$ cat src/rtl/my_mc_controller.sv
// my_mc_controller: multi-cycle processor control FSM (fetch/decode/execute/writeback, mult timing, illegal trap)
module my_mc_controller #(
  parameter int         MULT_CYCLES = 32,
  parameter logic [7:0] TRAP_STATE  = 8'd255
) (
  input  logic       i_clk,
  input  logic       i_rst,
  input  logic       i_mem_ready,
  input  logic [7:0] i_dispatch,
  input  logic       i_zero,
  input  logic       i_gtz,
  output logic [7:0] o_state,
  output logic       o_mem_read,
  output logic       o_ir_write,
  output logic       o_pc_write,
  output logic       o_pc_write_cond,
  output logic [1:0] o_pc_source,
  output logic       o_alu_src_a,
  output logic [1:0] o_alu_src_b,
  output logic [2:0] o_alu_op,
  output logic       o_reg_write,
  output logic [1:0] o_reg_dst,
  output logic [1:0] o_wb_src,
  output logic       o_mult_start,
  output logic       o_lo_write,
  output logic       o_busy_mult,
  output logic       o_illegal
);
  localparam int CW = $clog2(MULT_CYCLES);
  typedef enum logic [7:0] {
    FETCH = 8'd0, DECODE = 8'd1,
    SRAV_EX = 8'd2, SRAV_WB = 8'd3, ADDI_EX = 8'd4, ADDI_WB = 8'd5,
    NOR_EX = 8'd6, NOR_WB = 8'd7, XORI_EX = 8'd8, XORI_WB = 8'd9,
    SLT_EX = 8'd10, SLT_WB = 8'd11, SLTI_EX = 8'd12, SLTI_WB = 8'd13,
    BEQ = 8'd14, BGTZ = 8'd16, JAL = 8'd18, MULT = 8'd20, MULT_WAIT = 8'd21,
    MFLO_EX = 8'd22, MFLO_WB = 8'd23, JR = 8'd24
  } state_t;
  state_t state, next;
  logic [CW-1:0] cnt;
  assign o_state = state;
  always_ff @(posedge i_clk or posedge i_rst)
    if (i_rst) begin
      state <= FETCH;
      cnt <= '0;
    end else begin
      state <= next;
      cnt <= state == MULT ? CW'(MULT_CYCLES - 2) : state == MULT_WAIT && cnt != '0 ? cnt - 1'b1 : cnt;
    end
  // All outputs stay 0 while reset is held; only FETCH looks at i_mem_ready.
  always_comb begin
    next = FETCH;
    o_mem_read = 1'b0;
    o_ir_write = 1'b0;
    o_pc_write = 1'b0;
    o_pc_write_cond = 1'b0;
    o_pc_source = 2'd0;
    o_alu_src_a = 1'b0;
    o_alu_src_b = 2'd0;
    o_alu_op = 3'd0;
    o_reg_write = 1'b0;
    o_reg_dst = 2'd0;
    o_wb_src = 2'd0;
    o_mult_start = 1'b0;
    o_lo_write = 1'b0;
    o_busy_mult = 1'b0;
    o_illegal = 1'b0;
    if (!i_rst)
      case (state)
        FETCH: begin
          o_mem_read = 1'b1;
          o_alu_src_b = 2'd1;
          o_ir_write = i_mem_ready;
          o_pc_write = i_mem_ready;
          next = i_mem_ready ? DECODE : FETCH;
        end
        DECODE: begin
          o_alu_src_b = 2'd3;
          case (i_dispatch)
            8'd2, 8'd4, 8'd6, 8'd8, 8'd10, 8'd12,
            8'd14, 8'd16, 8'd18, 8'd20, 8'd22, 8'd24: next = state_t'(i_dispatch);
            default: next = state_t'(TRAP_STATE);
          endcase
        end
        SRAV_EX: begin o_alu_src_a = 1'b1; o_alu_op = 3'd2; next = SRAV_WB; end
        ADDI_EX: begin o_alu_src_a = 1'b1; o_alu_src_b = 2'd2; next = ADDI_WB; end
        NOR_EX: begin o_alu_src_a = 1'b1; o_alu_op = 3'd3; next = NOR_WB; end
        XORI_EX: begin o_alu_src_a = 1'b1; o_alu_src_b = 2'd2; o_alu_op = 3'd5; next = XORI_WB; end
        SLT_EX: begin o_alu_src_a = 1'b1; o_alu_op = 3'd4; next = SLT_WB; end
        SLTI_EX: begin o_alu_src_a = 1'b1; o_alu_src_b = 2'd2; o_alu_op = 3'd4; next = SLTI_WB; end
        SRAV_WB, NOR_WB, SLT_WB: begin o_reg_write = 1'b1; o_reg_dst = 2'd1; end
        ADDI_WB, XORI_WB, SLTI_WB: o_reg_write = 1'b1;
        BEQ: begin o_alu_src_a = 1'b1; o_alu_op = 3'd1; o_pc_source = 2'd1; o_pc_write_cond = i_zero; end
        BGTZ: begin o_pc_source = 2'd1; o_pc_write_cond = i_gtz; end
        JAL: begin o_pc_write = 1'b1; o_pc_source = 2'd2; o_reg_write = 1'b1; o_reg_dst = 2'd2; o_wb_src = 2'd1; end
        JR: begin o_pc_write = 1'b1; o_pc_source = 2'd3; end
        MULT: begin o_mult_start = 1'b1; next = MULT_WAIT; end
        MULT_WAIT: begin
          o_busy_mult = 1'b1;
          o_lo_write = cnt == '0;
          next = cnt == '0 ? FETCH : MULT_WAIT;
        end
        MFLO_EX: next = MFLO_WB;
        MFLO_WB: begin o_reg_write = 1'b1; o_reg_dst = 2'd1; o_wb_src = 2'd2; end
        default: o_illegal = state == TRAP_STATE;
      endcase
  end
endmodule

$ cat config.mk
export PLATFORM = asap7
export DESIGN_NAME = my_mc_controller
export DESIGN_NICKNAME = d
export VERILOG_FILES = /design/src/rtl/my_mc_controller.sv
export SDC_FILE = /design/constraint.sdc
export NUM_CORES = 1
export LEC_CHECK = 0
export BUFFER_PORTS_ARGS = -buffer_cell BUFx2_ASAP7_75t_R
export CELL_PAD_IN_SITES_DETAIL_PLACEMENT = 1
export CELL_PAD_IN_SITES_GLOBAL_PLACEMENT = 2
export CORE_MARGIN = 1
export CORE_UTILIZATION = 34
export CORNER = WC
export CTS_BUF_LIST = BUFx4_ASAP7_75t_R BUFx8_ASAP7_75t_R
export DETAILED_ROUTE_END_ITERATION = 8
export PLACE_DENSITY = 0.89
export SKIP_CTS_REPAIR_TIMING = 1
export SLEW_MARGIN = 5
export SYNTH_ARGS = -nofsm -noshare
export SYNTH_HDL_FRONTEND = slang
export SYNTH_SLANG_ARGS = --single-unit
$ cat constraint.sdc
# times in ps, capacitances in fF
create_clock -name i_clk -period 880 [get_ports i_clk]
set_clock_uncertainty 5 [all_clocks]
set_input_delay 88 -clock i_clk [delete_from_list [all_inputs] [get_ports i_clk]]
set_output_delay 88 -clock i_clk [all_outputs]
set_load 2 [all_outputs]
==> summary.txt, run 1 <==
Outcome
  • Outcome: complete, no violations

Setup path
  • Worst path max stage delay: 147 ps
  • Setup crit end kind: output port
  • Reg2Reg Depth: 5
  • Buf/Inv on CP: 2
  • Critical path's slowest cell: DFFASRHQNx1
  • CP Cell Sequence: INVx2 > AND4x2 > AND5x1 > AND3x2 > AND3x2 > BUFx2
  • Critical path class: reg2out
  • CP required: 787 ps
  • CP Depth: 6
  • CP delay by family, top: simple AND/OR/NAND/NOR gates
  • Startpoint types: register
  • Crit path top cell by count: AND3x2
  • Critical Path AT: 527 ps
  • CP max FO: 12

GRT
  • Grt M2 use: 13.4%
  • Grt total ovfl: 0
  • First-pass GRT wire length: 606 um
  • GRT busiest layer: M2
  • M3 Use GR: 12.1%
  • Largest net degree at the start of global routing: 17
  • GR Util M4: 1.67%
  • GRT Util Overall: 6.06%
  • Vias in the first global route: 1288

Synthesis
  • Synth top area cells: DFFASRHQNx1, AND2x2, AND3x1
  • Fraction of registers with async set/reset: 100%
  • Compound-Gate Fraction of Synth Area: 18.1%
  • Xor/xnor share of the synthesized area: 2.21%
  • Synth warn: 1
  • Cells after Synth: 125
  • Synthesized area: 15.2 um^2
  • Top post-synthesis cells by count: AND2x2, DFFASRHQNx1, AND3x1, BUFx2
  • Count of state elements after synthesis: 11
  • Register area share after synthesis: 27.4%
  • Main flop type after synthesis: DFFASRHQNx1
  • Most frequent cell after synthesis: AND2x2
  • Cell variety after synth: 36
  • Synth area leader: DFFASRHQNx1
  • Syn Area/Cell: 0.122 um^2
  • Share of the synthesized area in the top cell type: 27.4%
  • Adder-cell share of the synthesized area: 0%
  • Largest family of logic cells by synthesized area: simple AND/OR/NAND/NOR gates
  • Area share of and/or/nand/nor cells after synthesis: 37.9%

Worst hold path
  • Worst Hold Depth: 2
  • Worst hold path class: in2reg

Clock network
  • Clock slew at reported path FFs: 23 ps
  • Num Clock Sinks: 11
  • CTS root buf: BUFx4
  • CTS Buf Count: 3
  • CTS tree: built
  • Htree depth: 1
  • Clock buffer depth: 2
  • Skew-Pair Late Insertion Delay: 68 ps

Place
  • Port Buffer Count: 41
  • Place WS: 339 ps
  • Placed cells: 211
  • RePlAce Congestion: 0.491
  • Detailed Place HPWL: 312 um

Route
  • Vias per cell: 6.15
  • Routed wl M3: 182 um
  • Final wirelength: 377 um
  • Antenna-violating nets left: 0
  • Routed wire length per instance: 1.75 um
  • Wl on M2: 145 um
  • DRC: 0
  • Vias: 1323
  • Drt pass-1 iters: 2
  • M4 WL post-DR: 32 um
  • DR iter-0 viols: 25

Timing
  • Tmin final: 620 ps
  • Slew HR: 33.6%
  • Worst setup margin: 260 ps
  • RSZ-0062 raised after global routing: false
  • Setup TNS: 0 ps
  • Setup violations, final: 0
  • Period utilisation layout: 70.5%
  • Hold_ws: 37.5 ps
  • Final Hold Fails: 0
  • Slew @ Worst Pin: 212 ps
  • Achievable Freq: 1610 MHz
  • Final Max Slew Viols: 0

Floorplanning
  • # rows: 24
  • Die W: 8.69 um
  • I/O Pins: 42
  • Placeable Area: 43.0 um^2
  • Initial core utilization: 35.3%
  • Die ar.: 75.5 um^2
  • Die Y: 8.69 um

Layout
  • FILL cells: 315
  • Share of cells above drive strength 1: 52.1%
  • Fin nets: 181
  • Area Overhead vs Synth: 25.8%
  • Final non-filler cell total: 215
  • Diodes inserted: 0

Pwr
  • LEAKAGE: 252 nW
  • P per Cell Area: 4620 nW/um^2
  • Peak supply drop: 0.000772 V

Job
  • Maxcap violations: 0
## worst register-to-register path, stage delays in order (launching register included)
cell         delay (ps)
DFFASRHQNx1         175
INVx3                50
OR5x1                95
OR4x1                83
NAND3x1              35
OA21x2               36
## layout make-up
cell class              count  area, um^2  area share (%)
inverters                  12       0.758            3.96
repair buffers             42        3.06            16.0
multi-input cells          87        8.85            46.3
flip-flops and latches     11        4.17            21.8
well taps                  48        1.40            7.32
clock buffers               4       0.408            2.13
tie cells                  11       0.481            2.52
## path summary, 6_finish.rpt
path	startpoint	end	slack (ps)
setup / recovery	o_state[2]	o_lo_write	260
hold / removal	i_rst	o_state[4]	37
setup reg to reg	o_state[1]	cnt[1]	374
hold reg to reg	cnt[4]	cnt[4]	88
max in group asynchronous	i_rst	o_state[4]	708
min in group asynchronous	i_rst	o_state[2]	47
## routing by layer
metal | part of all wire (%) | up-vias
M4 | 8.5 | 21
M1 | - | 507
M5 | 4.5 | 0
M2 | 38 | 718
M7 | 0 | -
M3 | 48 | 77
M6 | 0 | 0
## cells in the final DEF (no fill, tap or decap), drive strengths merged, types with 5 or more instances in the layout
| cell | n |
|---|---|
| AND3 | 11 |
| TIEHI | 11 |
| OR2 | 5 |
| OA21 | 6 |
| BUF | 46 |
| INV | 12 |
| AND4 | 5 |
| NAND2 | 5 |
| OR4 | 5 |
| AND2 | 14 |
| DFFASRHQN | 11 |
| OR3 | 5 |
## state kept, by name, indices dropped and copies added, names as in the netlist
name	flops
cnt	5
o_state	6
## power breakdown
group / internal [W] / switching, W
combinational: 0.0000258 / 0.0000245
clock: 0.00000634 / 0.00000387
sequential: 0.0000165 / 0.0000111
total: 0.0000486 / 0.0000395
## cells by family (layout without fill, tap and decap cells)
logic type | after synthesis | count (layout)
XOR/XNOR | 2 | 2
buffers and inverters | 26 | 58
flip-flops | 11 | 11
AND/OR/NAND/NOR | 60 | 60
AO/OA/AOI/OAI | 25 | 25
other | 1 | 11
## per-stage QoR
step / utilization, % / power [W] / cell area (um^2)
after floorplan: - / 0.0000714 / 15.6
after global placement: 43.5 / 0.0000780 / 18.7
after detailed placement: 43.5 / 0.0000785 / 18.7
after CTS: 44.4 / 0.0000888 / 19.1
after global routing: 44.4 / 0.0000918 / 19.1
final: 44.4 / 0.0000884 / 19.1
No activity file was read; power rests on OpenSTA's default activity.
==> run 2, diff against run 1 <==
CORE_UTILIZATION = 31   (was 34)
PLACE_DENSITY = 0.82   (was 0.89)
clock period = 590 ps   (was 880 ps; I/O delays follow)
==> run 2 against run 1 <==
Effect of this change: power up 50%; register-to-register slack worse by 250 ps; design area up 1.4%; die area up 7.4%; clock power up 49%; first-iteration DRC count up 32%; routed wire length up 2.7%; utilization down 3.2 points.
==> summary.txt, run 2 (same netlist as run 1, synthesis figures left out) <==
GRT
  • Largest net degree at the start of global routing: 13 (-4)
  • Grt total ovfl: 0 (unchanged)
  • GRT Util Overall: 5.88% (-0.18 points)
  • First-pass GRT wire length: 601 um (-0.83%)
  • Vias in the first global route: 1254 (-2.6%)

Setup path
  • CP required: 526 ps (-261 ps)
  • CP Cell Sequence: INVx4 > AND4x2 > AND5x1 > AND3x2 > AND3x2 > BUFx2
  • Crit path top cell by count: AND3x2
  • Worst path max stage delay: 138 ps (-9 ps)
  • Reg2Reg Depth: 5 (unchanged)
  • Startpoint types: register
  • Critical path's slowest cell: DFFASRHQNx1
  • Critical path class: reg2out
  • Critical Path AT: 505 ps (-22 ps)
  • Reg-to-Reg End: cnt[1]
  • Setup crit end kind: output port
  • Critical R2R Launch: o_state[2]
  • Reg2Reg Setup Slack: 124 ps (-251 ps)
  • CP max FO: 8 (-4)

Worst hold path
  • Worst Hold Depth: 2 (unchanged)
  • Worst hold path class: in2reg
  • Hold EP: o_state[4]
  • Hold path start: i_rst

Timing
  • Achievable Freq: 1760 MHz
  • Slew @ Worst Pin: 141 ps (-71.1 ps)
  • RSZ-0062 raised after global routing: false
  • Final Hold Fails: 0 (unchanged)
  • Setup violations, final: 0 (unchanged)
  • Setup TNS: 0 ps (unchanged)
  • Tmin final: 569 ps
  • Slew HR: 55.8% (+22 points)
  • Final Max Slew Viols: 0 (unchanged)
  • Period utilisation layout: 96.5%

Pwr
  • Reg power frac: 28.4% (-2.8 points)
  • Peak supply drop: 0.000908 V (+18%)
  • Psw: 0.0000592 W (+50%)
  • LEAKAGE: 255 nW (+1.5%)
  • P per Cell Area: 6850 nW/um^2 (+48%)
  • Internal power: 0.0000735 W (+51%)
  • Switching part of the total: 44.5% (-0.20 points)
  • Logic gate share of total power: 60.2% (+3.0 points)
  • Clk pwr share: 11.5% (about the same)

Route
  • DR iter-0 viols: 33 (+32%)
  • Vias: 1316 (-0.53%)
  • Drt pass-1 iters: 2 (unchanged)
  • Routed wire length per instance: 1.76 um (+0.32%)
  • DRC: 0 (unchanged)
  • Antenna-violating nets left: 0 (unchanged)
  • Final wirelength: 387 um (+2.7%)
  • Vias per cell: 5.98 (-2.8%)

Clock network
  • Num Clock Sinks: 11 (unchanged)
  • Skew-Pair Late Insertion Delay: 68 ps (about the same)
  • CTS tree: built
  • CTS root buf: BUFx4
  • Htree depth: 1 (unchanged)
  • Clock buffer depth: 2 (unchanged)
  • Clock slew at reported path FFs: 24 ps (about the same)
  • CTS Buf Count: 3 (unchanged)

Floorplanning
  • Placeable Area: 47.0 um^2 (+9.2%)
  • # rows: 25 (+4.2%)
  • Die ar.: 81.1 um^2 (+7.4%)
  • Die W: 9.00 um (+3.6%)
  • I/O Pins: 42 (unchanged)
  • Initial core utilization: 32.3% (-3.0 points)
  • Die Y: 9.00 um (+3.6%)

Layout
  • Final core occ: 41.3% (-3.2 points)
  • Number of flip-flops in the largest register: 6 (unchanged)
  • Share of cells above drive strength 1: 52.9% (+0.85 points)
  • Fin area: 19.4 um^2 (+1.4%)
  • Commonest non-fill, non-tap cell in the layout: BUFx2
  • Commonest non-fill, non-tap cells in the layout: BUFx2, AND2x2, DFFASRHQNx1, TIEHIx1, AND3x1
  • Diodes inserted: 0 (unchanged)
  • Fin nets: 184 (+1.7%)
  • Area Overhead vs Synth: 27.6%

Job
  • Maxcap violations: 0 (unchanged)

Place
  • RePlAce Congestion: 0.485 (-1.1%)
  • Port Buffer Count: 41 (unchanged)
  • Cell Area, Placed: 19.0 um^2 (+1.5%)
  • Detailed Place HPWL: 323 um (+3.8%)

Outcome
  • Outcome: complete, no violations
==> run 2: critical path, delay by kind of cell (launching register included) <==
kind / cells / cell delay, ps
buffers and inverters: 2 / 59
DFF: 1 / 138
and+or+nand+nor: 4 / 239
==> run 2: per-layer routing <==
metal / wire, um / track usage [%] / share of wire [%] / vias up
M5: 19 / 2.40 / 4.9 / 0
M7: 0 / 0 / 0 / -
M3: 189 / 11.9 / 49 / 62
M2: 156 / 12.8 / 40 / 716
M4: 22 / 1.56 / 5.7 / 25
M6: 0 / 0 / 0 / 0
M1: - / - / - / 513
==> run 2: worst max path at each step <==
stage                           from    endpoint  slack [ps]
after floorplan           o_state[4]  o_lo_write         156
after global placement    o_state[4]  o_lo_write         104
after detailed placement  o_state[4]  o_lo_write         100
after CTS                 o_state[3]  o_lo_write          22
after global routing      o_state[3]  o_lo_write          11
final                     o_state[4]  o_lo_write          21
==> run 2: layout make-up <==
class,count,area [um^2]
fill,330,27.6
clock buffer,4,0.408
tap,50,1.46
tie,11,0.481
sequential,11,4.17
timing repair buffer,45,3.28
multi-input combinational,87,8.85
inverter,12,0.758
==> run 2: power by group through the flow <==
stage          combinational (W)  sequential (W)   clock, W
2_1_floorplan          0.0000753       0.0000311          0
3_3_place_gp           0.0000803       0.0000377          0
3_5_place_dp           0.0000804       0.0000381          0
4_1_cts                0.0000807       0.0000377  0.0000154
5_1_grt                0.0000839       0.0000385  0.0000160
6_report               0.0000800       0.0000377  0.0000152
==> run 2: stage by stage <==
step	total power [W]	instances	hold slack, ps	setup WS, ps
floorplan	0.000106	135	42.9	156
global placement	0.000118	216	82.1	104
detailed placement	0.000119	216	85.1	99.9
CTS	0.000134	220	8.55	22.2
global route	0.000138	220	9.24	10.6
finish	0.000133	220	7.69	20.6
==> run 3, diff against run 2 <==
GPL_TIMING_DRIVEN = 0   (was unset)
==> run 3 against run 2 <==
Effect of this change: global-route usage rose by 0.43 points; critical path depth rose by 1; sequential share of layout area fell by 1.1 points; die area did not move; flip-flop and latch count did not move; highest routed layer unchanged; final cell count rose by 4.5%; routed wire length rose by 1.3%; first-iteration DRC count fell by 70%; critical path type unchanged; clock power barely moved; utilization rose by 2.3 points.
==> summary.txt, run 3 (same netlist as run 1, synthesis figures left out) <==
Setup path
  • Critical Path AT: 486 ps (-19 ps)
  • CP delay by family, top: simple AND/OR/NAND/NOR gates
  • Buf/Inv on CP: 3 (+1)
  • CP max FO: 8 (unchanged)
  • Critical R2R Launch: o_state[6]
  • CP Cell Sequence: BUFx6f > INVx4 > AND4x2 > AND5x1 > AND3x2 > AND3x2 > BUFx2
  • Setup crit end kind: output port
  • Critical path class: reg2out
  • CP required: 526 ps (about the same)
  • Critical path's slowest cell: DFFASRHQNx1
  • Reg2Reg Depth: 5 (unchanged)
  • Worst path max stage delay: 93 ps (-45 ps)
  • Startpoint types: register
  • Crit path top cell by count: AND3x2
  • Reg2Reg Setup Slack: 148 ps (+24 ps)
  • Reg-to-Reg End: cnt[1]

Job
  • Maxcap violations: 0 (unchanged)

Layout
  • Commonest non-fill, non-tap cells in the layout: BUFx2, AND2x2, DFFASRHQNx1, TIEHIx1, AND3x1
  • Share of cells above drive strength 1: 55.6% (+2.6 points)
  • Number of flip-flops in the largest register: 6 (unchanged)
  • Fin area: 20.5 um^2 (+5.6%)
  • FILL cells: 340 (+3.0%)
  • Diodes inserted: 0 (unchanged)
  • Commonest non-fill, non-tap cell in the layout: BUFx2
  • Area Overhead vs Synth: 34.8%
  • Fin nets: 194 (+5.4%)

Floorplanning
  • Die W: 9.00 um (unchanged)
  • Die Y: 9.00 um (unchanged)
  • Initial core utilization: 32.3% (unchanged)
  • Die ar.: 81.1 um^2 (unchanged)
  • Placeable Area: 47.0 um^2 (unchanged)
  • # rows: 25 (unchanged)
  • I/O Pins: 42 (unchanged)

Route
  • Routed wire length per instance: 1.70 um (-3.1%)
  • Vias per cell: 5.92 (-1.0%)
  • DR iter-0 viols: 10 (-70%)
  • DRC: 0 (unchanged)
  • Vias: 1362 (+3.5%)
  • Antenna-violating nets left: 0 (unchanged)
  • Drt pass-1 iters: 2 (unchanged)
  • Final wirelength: 392 um (+1.3%)

Place
  • RePlAce Congestion: 0.491 (+1.1%)
  • Port Buffer Count: 41 (unchanged)
  • Detailed Place HPWL: 329 um (+1.7%)
  • Cell Area, Placed: 20.1 um^2 (+5.8%)

Timing
  • Final Hold Fails: 0 (unchanged)
  • Achievable Freq: 1820 MHz (+3.5%)
  • Slew @ Worst Pin: 127 ps (-14.6 ps)
  • Setup violations, final: 0 (unchanged)
  • Period utilisation layout: 93.2% (-3.3 points)
  • Setup TNS: 0 ps (unchanged)
  • Tmin final: 550 ps (-19.3 ps)
  • RSZ-0062 raised after global routing: false
  • Slew HR: 60.4% (+4.6 points)
  • Final Max Slew Viols: 0 (unchanged)

GRT
  • GR Util M4: 2.24% (+0.68 points)
  • First-pass GRT wire length: 637 um (+6.0%)
  • Grt total ovfl: 0 (unchanged)
  • GRT busiest layer: M3
  • M3 Use GR: 13.2% (+1.4 points)
  • Vias in the first global route: 1385 (+10%)
  • Grt M2 use: 12.7% (-0.088 points)
  • GRT Util Overall: 6.31% (+0.43 points)
  • Largest net degree at the start of global routing: 21 (+8)

Clock network
  • CTS root buf: BUFx4
  • Clock slew at reported path FFs: 23 ps (about the same)
  • Skew-Pair Late Insertion Delay: 68 ps (about the same)
  • Num Clock Sinks: 11 (unchanged)
  • CTS Buf Count: 3 (unchanged)
  • Clock buffer depth: 2 (unchanged)
  • CTS tree: built
  • Htree depth: 1 (unchanged)

Outcome
  • Outcome: complete, no violations

Worst hold path
  • Worst hold path class: in2reg
  • Hold path start: i_rst
  • Worst Hold Depth: 2 (unchanged)
  • Hold EP: o_state[4]

Pwr
  • P per Cell Area: 6990 nW/um^2 (+2.1%)
  • Peak supply drop: 0.00114 V (+26%)
  • LEAKAGE: 285 nW (+12%)
[run 3: changes by cell type in the layout (fill, tap and decap cells not counted), sizes merged]
cell,change
BUF,+10
[run 3: where the power goes]
group,internal (W),switching [W]
Clock,0.00000946,0.00000571
Combinational,0.0000475,0.0000487
Sequential,0.0000245,0.00000716
Total,0.0000815,0.0000616
[run 3: worst max path at each step]
stage,start,cells after the start,slack [ps],end
floorplan,o_state[4],6,156,o_lo_write
global placement,o_state[4],7,120,o_lo_write
detailed placement,o_state[4],7,119,o_lo_write
CTS,o_state[4],7,40,o_lo_write
global route,o_state[4],7,29,o_lo_write
finish,o_state[4],7,40,o_lo_write
[run 3: area by class of cell]
class | instances | area, um^2 | area share, %
Inverter | 12 | 0.758 | 3.70
Timing Repair Buffer | 41 | 2.99 | 14.6
Sequential cell | 11 | 4.17 | 20.3
Buffer | 14 | 1.39 | 6.76
Clock buffer | 4 | 0.408 | 1.99
Tap cell | 50 | 1.46 | 7.11
Multi-Input combinational cell | 87 | 8.85 | 43.2
Tie cell | 11 | 0.481 | 2.35
[run 3: routing by layer]
| metal | share of wire (%) | routed length (um) |
|---|---|---|
| M7 | 0 | 0 |
| M6 | 0 | 0 |
| M5 | 4.6 | 18 |
| M4 | 8.7 | 34 |
| M3 | 49 | 194 |
| M2 | 37 | 144 |
[run 3: metrics by stage]
step / total power, W / setup WS (ps) / util (%) / cells / hold slack [ps]
floorplan: 0.000106 / 156 / - / 135 / 42.9
global placement: 0.000128 / 120 / 42.7 / 226 / 84.8
detailed placement: 0.000129 / 119 / 42.7 / 226 / 84.0
CTS: 0.000145 / 40.2 / 43.6 / 230 / 6.78
global route: 0.000150 / 28.8 / 43.6 / 230 / 6.85
finish: 0.000143 / 39.9 / 43.6 / 230 / 7.68
